### config.mk
export PLATFORM = ihp-sg13g2
export DESIGN_NAME = cla_mul_seq
export DESIGN_NICKNAME = d
export VERILOG_FILES = /design/src/rtl/cla_mul_seq_pkg.sv /design/src/rtl/cla_mul_seq_cla16bit.sv /design/src/rtl/cla_mul_seq.sv
export SDC_FILE = /design/constraint.sdc
export NUM_CORES = 1
export LEC_CHECK = 0
export BUFFER_PORTS_ARGS = -buffer_cell sg13g2_buf_2
export CAP_MARGIN = 20
export CORE_MARGIN = 20
export CORE_UTILIZATION = 50
export CTS_CLUSTER_DIAMETER = 50
export CTS_CLUSTER_SIZE = 7
export DETAILED_ROUTE_END_ITERATION = 10
export GPL_TIMING_DRIVEN = 0
export PLACE_DENSITY_LB_ADDON = 0.15
export SETUP_SLACK_MARGIN = 0.3
export SYNTH_ARGS = -nofsm -noshare
export SYNTH_HDL_FRONTEND = slang
export SYNTH_HIERARCHICAL = 1
export SYNTH_SLANG_ARGS = --single-unit
### constraint.sdc
create_clock -name clk -period 3.3 [get_ports clk]
set_input_delay 0.33 -clock clk [delete_from_list [all_inputs] [get_ports clk]]
set_output_delay 0.33 -clock clk [all_outputs]
set_load 0.02 [all_outputs]
### src/rtl/cla_mul_seq_pkg.sv
// Shared constants and types for the shift-add multiplier sequencer.
// Holds the sequencer state encoding, datapath width and the ALU opcodes that launch it.
package cla_mul_seq_pkg;

    localparam int ALU_W = 16;

    typedef enum logic [2:0] {
        MS_IDLE   = 3'd0,
        MS_ABS_A  = 3'd1,
        MS_ABS_B  = 3'd2,
        MS_MUL    = 3'd3,
        MS_NEG_LO = 3'd4,
        MS_NEG_HI = 3'd5,
        MS_DONE   = 3'd6
    } ms_state_t;

    // ALU control raises start for these two opcodes.
    localparam logic [3:0] OP_MUL  = 4'hA;
    localparam logic [3:0] OP_MULS = 4'hB;

    function automatic logic [ALU_W-1:0] cond_inv(input logic [ALU_W-1:0] x, input logic inv);
        return inv ? ~x : x;
    endfunction

endpackage

### src/rtl/cla_mul_seq_cla16bit.sv
// 16-bit carry-lookahead adder: four 4-bit lookahead groups under a second lookahead level.
// Purely combinational, single-cycle path; no flow control.
module cla16bit (
    input  logic [15:0] A,
    input  logic [15:0] B,
    input  logic        cin,
    output logic [15:0] SUM,
    output logic        C_OUT
);

    logic [3:0] w_grp_g;
    logic [3:0] w_grp_p;
    logic [3:0] w_grp_c;

    assign w_grp_c[0] = cin;
    assign w_grp_c[1] = w_grp_g[0] | (w_grp_p[0] & cin);
    assign w_grp_c[2] = w_grp_g[1] | (w_grp_p[1] & w_grp_g[0])
                      | (w_grp_p[1] & w_grp_p[0] & cin);
    assign w_grp_c[3] = w_grp_g[2] | (w_grp_p[2] & w_grp_g[1])
                      | (w_grp_p[2] & w_grp_p[1] & w_grp_g[0])
                      | (w_grp_p[2] & w_grp_p[1] & w_grp_p[0] & cin);
    assign C_OUT      = w_grp_g[3] | (w_grp_p[3] & w_grp_g[2])
                      | (w_grp_p[3] & w_grp_p[2] & w_grp_g[1])
                      | (w_grp_p[3] & w_grp_p[2] & w_grp_p[1] & w_grp_g[0])
                      | (w_grp_p[3] & w_grp_p[2] & w_grp_p[1] & w_grp_p[0] & cin);

    for (genvar k = 0; k < 4; k++) begin : g_grp
        logic [3:0] w_g;
        logic [3:0] w_p;
        logic [3:0] w_c;

        assign w_g = A[4*k+3:4*k] & B[4*k+3:4*k];
        assign w_p = A[4*k+3:4*k] ^ B[4*k+3:4*k];

        assign w_c[0] = w_grp_c[k];
        assign w_c[1] = w_g[0] | (w_p[0] & w_c[0]);
        assign w_c[2] = w_g[1] | (w_p[1] & w_g[0]) | (w_p[1] & w_p[0] & w_c[0]);
        assign w_c[3] = w_g[2] | (w_p[2] & w_g[1]) | (w_p[2] & w_p[1] & w_g[0])
                      | (w_p[2] & w_p[1] & w_p[0] & w_c[0]);

        assign SUM[4*k+3:4*k] = w_p ^ w_c;

        assign w_grp_g[k] = w_g[3] | (w_p[3] & w_g[2]) | (w_p[3] & w_p[2] & w_g[1])
                          | (w_p[3] & w_p[2] & w_p[1] & w_g[0]);
        assign w_grp_p[k] = &w_p;
    end

endmodule

### src/rtl/cla_mul_seq.sv
// Multi-cycle 16x16->32 shift-add multiplier (unsigned or two's complement) on one shared CLA.
// Latency fixed: done 17 cycles after start (unsigned), 21 (signed); start while busy is dropped.
module cla_mul_seq
    import cla_mul_seq_pkg::*;
#(
    parameter int WIDTH = ALU_W,
    parameter int CNT_W = 5
) (
    input  logic               clk,
    input  logic               rst_n,
    input  logic               start,
    input  logic               signed_op,
    input  logic               clear,
    input  logic [WIDTH-1:0]   op_a,
    input  logic [WIDTH-1:0]   op_b,
    output logic               busy,
    output logic               done,
    output logic [2*WIDTH-1:0] product
);

    ms_state_t          r_state;
    ms_state_t          w_next;

    logic [WIDTH-1:0]   r_mcand;
    logic [WIDTH-1:0]   r_mplier;
    logic [WIDTH-1:0]   r_acc;
    logic [CNT_W-1:0]   r_cnt;
    logic               r_signed;
    logic               r_sgn;
    logic               r_cy;
    logic [2*WIDTH-1:0] r_product;

    logic [WIDTH-1:0]   w_add_a;
    logic [WIDTH-1:0]   w_add_b;
    logic               w_add_cin;
    logic [WIDTH-1:0]   w_sum;
    logic               w_cout;
    logic               w_neg_a;
    logic               w_neg_b;
    logic               w_last;
    logic [2*WIDTH-1:0] w_shifted;

    assign w_neg_a   = r_signed & r_mcand[WIDTH-1];
    assign w_neg_b   = r_signed & r_mplier[WIDTH-1];
    assign w_last    = (r_cnt == CNT_W'(WIDTH-1));
    // One shift-add step: carry out lands in the acc MSB, adder LSB drops into the multiplier.
    assign w_shifted = {w_cout, w_sum, r_mplier[WIDTH-1:1]};

    cla16bit u_add (
        .A     (w_add_a),
        .B     (w_add_b),
        .cin   (w_add_cin),
        .SUM   (w_sum),
        .C_OUT (w_cout)
    );

    always_comb begin
        w_add_a   = '0;
        w_add_b   = '0;
        w_add_cin = 1'b0;
        case (r_state)
            MS_ABS_A: begin
                w_add_a   = cond_inv(r_mcand, w_neg_a);
                w_add_cin = w_neg_a;
            end
            MS_ABS_B: begin
                w_add_a   = cond_inv(r_mplier, w_neg_b);
                w_add_cin = w_neg_b;
            end
            MS_MUL: begin
                w_add_a = r_acc;
                w_add_b = r_mplier[0] ? r_mcand : '0;
            end
            MS_NEG_LO: begin
                w_add_a   = cond_inv(r_mplier, r_sgn);
                w_add_cin = r_sgn;
            end
            MS_NEG_HI: begin
                w_add_a   = cond_inv(r_acc, r_sgn);
                w_add_cin = r_sgn & r_cy;
            end
            default: begin
                w_add_a   = '0;
                w_add_b   = '0;
                w_add_cin = 1'b0;
            end
        endcase
    end

    always_comb begin
        w_next = r_state;
        if (clear) begin
            w_next = MS_IDLE;
        end else begin
            case (r_state)
                MS_IDLE:   if (start) w_next = signed_op ? MS_ABS_A : MS_MUL;
                MS_ABS_A:  w_next = MS_ABS_B;
                MS_ABS_B:  w_next = MS_MUL;
                MS_MUL:    if (w_last) w_next = r_signed ? MS_NEG_LO : MS_DONE;
                MS_NEG_LO: w_next = MS_NEG_HI;
                MS_NEG_HI: w_next = MS_DONE;
                MS_DONE:   w_next = MS_IDLE;
                default:   w_next = MS_IDLE;
            endcase
        end
    end

    always_ff @(posedge clk or negedge rst_n) begin
        if (!rst_n) begin
            r_state <= MS_IDLE;
        end else begin
            r_state <= w_next;
        end
    end

    always_ff @(posedge clk or negedge rst_n) begin
        if (!rst_n) begin
            r_mcand   <= '0;
            r_mplier  <= '0;
            r_acc     <= '0;
            r_cnt     <= '0;
            r_signed  <= 1'b0;
            r_sgn     <= 1'b0;
            r_cy      <= 1'b0;
            r_product <= '0;
        end else if (!clear) begin
            case (r_state)
                MS_IDLE: begin
                    if (start) begin
                        r_mcand  <= op_a;
                        r_mplier <= op_b;
                        r_signed <= signed_op;
                        r_acc    <= '0;
                        r_cnt    <= '0;
                        r_sgn    <= 1'b0;
                        r_cy     <= 1'b0;
                    end
                end
                MS_ABS_A: begin
                    r_mcand <= w_sum;
                    r_sgn   <= r_signed & (r_mcand[WIDTH-1] ^ r_mplier[WIDTH-1]);
                end
                MS_ABS_B: begin
                    r_mplier <= w_sum;
                end
                MS_MUL: begin
                    {r_acc, r_mplier} <= w_shifted;
                    r_cnt             <= r_cnt + 1'b1;
                    // Unsigned results are published on entry to DONE so they are valid with done.
                    if (w_last && !r_signed) begin
                        r_product <= w_shifted;
                    end
                end
                MS_NEG_LO: begin
                    r_mplier <= w_sum;
                    r_cy     <= w_cout;
                end
                MS_NEG_HI: begin
                    r_acc     <= w_sum;
                    r_product <= {w_sum, r_mplier};
                end
                MS_DONE: begin
                    r_product <= {r_acc, r_mplier};
                end
                default: begin
                    r_cnt <= '0;
                end
            endcase
        end
    end

    assign busy    = (r_state != MS_IDLE);
    assign done    = (r_state == MS_DONE);
    assign product = r_product;

endmodule

==> impl_metrics.yaml <==
global_routing:
  grt_pass1_wl_um: 48250
  first_global_vias: 6954
  antenna_found_initial: 0
  grt_overflow: 0
  grtUsageTotal: 0.1078
  grt_max_degree: 17
clock_tree:
  cts_tree: "done"
  cts_buffers: 17
  insertion_delay_ns: 0.30
  clock_tree.root_cell: "buf_8"
  cts_sinks: 91
  clk_pin_slew_ns: 0.03
  cts_buffer_depth: 2
  cts_hold_buffers: 0
  h-tree-depth: 4
detailed_routing:
  post_drt_wl_per_cell_um: 31.76
  drt-metal2-wl_um: 16670
  drc: 0
  drtIter0Drc: 615
  vias: 7148
  wl_um: 33480
  wl_metal3_um: 14190
  postRouteAntennaNets: 0
  wl_metal4_um: 2531
  first_pass_iters: 4
  drt-vias-per-instance: 6.782
sta:
  tightest_slew_ns: 0.4222
  period_share: 0.9592
  rsz0062_at_grt: "yes"
  slew_viol_final: 0
  setup_viol: 0
  hold_viol_final: 0
  fmax_ghz: 0.3159
  maxSlewHeadroom: 0.8316
  drv_fanout: 1
  fin_crit_ns: 3.165
  skew_ns: 0.01109
  whs_ns: 0.2395
pwr:
  p_seq_frac: 0.443
  p_int_w: 0.003045
  p_sw_frac: 0.2677
  clkPwrFrac: 0.263
  peakVddDrop_mv: 3.444
  power_w: 0.004159
  pwr-share-comb: 0.295
  leakage_nw: 673.1
  power_density_nw_per_um2: 259.5
  p_switching_w: 0.001114
synthesis:
  syn_inst: 801
  synth_fp_nets: 838
  yosys_warnings: 4
  netlist_top_cells_count: "126 x mux2_1, 91 x dfrbpq_1, 68 x o21ai_1"
  ys.flop_type: "dfrbpq_1"
  yosysTopAreaCellShare: 0.3522
  synth_area_um2: 12660
  netlist-cell-type-count: 36
  synth.area.top_cells: "dfrbpq_1 35%, mux2_1 18%, o21ai_1 4.9%"
  synthMostInstantiatedCell: "mux2_1"
  yosys.area.top_type: "dfrbpq_1"
  synth_seq_cells: 91
  syn_avg_cell_area_um2: 15.80
  yosysSeqAreaShare: 0.3522
setup_path:
  cp.required_ns: 3.49
  critPathTopFamily: "simple AND/OR/NAND/NOR gates"
  slowest_stage: "or4_1"
  critPathLaunchType: "flip-flop"
  crit_path_frequent_cell: "buf_2"
  worstReg2RegStart: "r_state[1]"
  path_max_fanout: 5
  critPathKind: "flip-flop to flip-flop"
  startpoint: "r_state[1]"
  cp-end-kind: "flip-flop"
  worst-path-buf-inv: 10
  cpPeakStageDelay_ns: 0.22
  worstPathArrival_ns: 3.35
floorplan:
  pin_count: 71
  start_util: 0.5141
  coreArea_um2: 24620
  die_y_um: 199.1
  dieWidth_um: 199.1
  tap-cell-count: 0
  row_count: 41
  die_area_um2: 39650
min_path:
  hold_start: "signed_op"
  hold_path_class: "input pin to flip-flop"
placed_design:
  place.gp.congestion: 0.4951
  dpl.hpwl_um: 24720
  io_buffers: 68
run_status:
  violations: "fanout limit"
  status: "finished, violations left"
run:
  maxCapViolCount: 0
cells_and_area:
  n_antenna_cell: 0
  nNetsFinal: 1088
  syn_to_final_growth_pct: 26.62
  layout-drive-gt1-share: 0.1983
## layer usage
| layer | vias to the layer above | GRT usage | share of wire |
|---|---|---|---|
| Metal5 | - | 0.0006210 | 0.0026 |
| Metal3 | 357 | 0.1680 | 0.42 |
| Metal4 | 6 | 0.01230 | 0.076 |
| Metal2 | 3379 | 0.2623 | 0.50 |
| Metal1 | 3406 | - | - |
## layout by cell type, fill, tap and decap left out, types with 3 or more instances in the layout
cell type  Yosys  final
nor2b_2        1      4
inv_1         40     41
nand2_1       34     33
and3_1         8      8
nor2_1        42     39
buf_2         25    114
nand3b_1       4      4
nand2b_1      20     20
or2_1          3      3
o21ai_1       68     68
nand4_1       20     20
buf_1         29    136
xnor2_1       39     39
buf_8          3     26
nor3_1         5      4
or3_1         18     18
a21oi_1       24     19
nor4_1         4      3
nor2_2         2      5
nand3_1       24     24
and2_1        26     24
xor2_1        27     27
mux2_1       126    126
a22oi_1       53     53
nor2b_1       18     15
a221oi_1       4      4
a21oi_2        0      5
buf_4          8     14
inv_2          1      5
a21o_1        26     25
dfrbpq_1      91     90
buf_16         3     26
## timing repair
action                     4_1_cts  5_1_grt
resized for setup               82       37
pin swaps                       23       21
setup buffers                   61       37
setup endpoints to repair       45       33
gates cloned                     0        0
## final cells by class
type                    instances  area (um^2)
multi-input cells             601         7292
clock buffers                  17        749.3
clock inverters                 5        27.22
plain buffers                  68         1029
fillers                      1189         8595
inverters                      41        232.2
flip-flops and latches         91         4460
repair buffers                231         2239
## through the flow
step	utilization	TNS, ns	cell area, um^2	cells	setup WS [ns]
after floorplan	-	0	12660	801	0.4711
after global placement	0.5392	-1.512	13280	869	-0.3170
after detailed placement	0.5583	-11.65	13750	934	-0.8212
after CTS	0.6280	0	15460	1017	0.3005
after global routing	0.6509	-0.06423	16030	1054	-0.03172
final	0.6509	0	16030	1054	0.1347
## power by group through the flow
stage | registers (W) | logic (W) | clock network, W
3_3_place_gp | 0.00185 | 0.000916 | 0
3_5_place_dp | 0.00185 | 0.000976 | 0
4_1_cts | 0.00184 | 0.00110 | 0.00110
6_report | 0.00184 | 0.00123 | 0.00109
2_1_floorplan | 0.00180 | 0.000710 | 0
5_1_grt | 0.00186 | 0.00132 | 0.00114
## worst reg2reg max path, stage by stage, from the launching register on
cell	delay [ns]
dfrbpq_1	0.18
buf_8	0.08
nor2b_2	0.09
buf_2	0.09
a22oi_1	0.09
buf_2	0.12
buf_8	0.08
buf_16	0.06
or3_1	0.07
nand4_1	0.17
or2_1	0.17
buf_8	0.09
nand3_1	0.07
nand4_1	0.14
a221oi_1	0.18
buf_2	0.14
nor4_2	0.05
or4_1	0.22
nand4_1	0.05
nand3_1	0.13
o21ai_1	0.13
buf_2	0.13
xnor2_1	0.11
buf_2	0.14
inv_2	0.05
a22oi_1	0.12
mux2_1	0.12
## registers in the layout (all words and copies together), names as in the netlist
name	flops
product	32
r_cnt	5
r_cy	1
r_acc	16
r_state	3
r_sgn	1
r_mplier	16
r_mcand	16
r_signed	1
## cell families (layout without fill, tap and decap cells)
| family | after synthesis | in the layout | share of synthesized area |
|---|---|---|---|
| AOI/OAI and AO/OA | 175 | 175 | 0.1420 |
| buffers and inverters | 109 | 362 | 0.07784 |
| xor gates and xnor gates | 66 | 66 | 0.07569 |
| and+or+nand+nor | 234 | 234 | 0.1716 |
| muxes | 126 | 126 | 0.1806 |
| DFF | 91 | 91 | 0.3522 |
## final timing paths
path | to | slack (ns) | depth (start not counted)
worst max-delay path | product[30] | 0.13 | 26
worst min-delay path | r_signed | 0.24 | 2
worst max register to register | product[30] | 0.13 | 26
worst min register to register | product[30] | 0.31 | 1
max in group asynchronous | product[6] | 2.30 | 4
min in group asynchronous | product[31] | 0.56 | 3
Note: power is estimated with default switching activity, not from simulation.
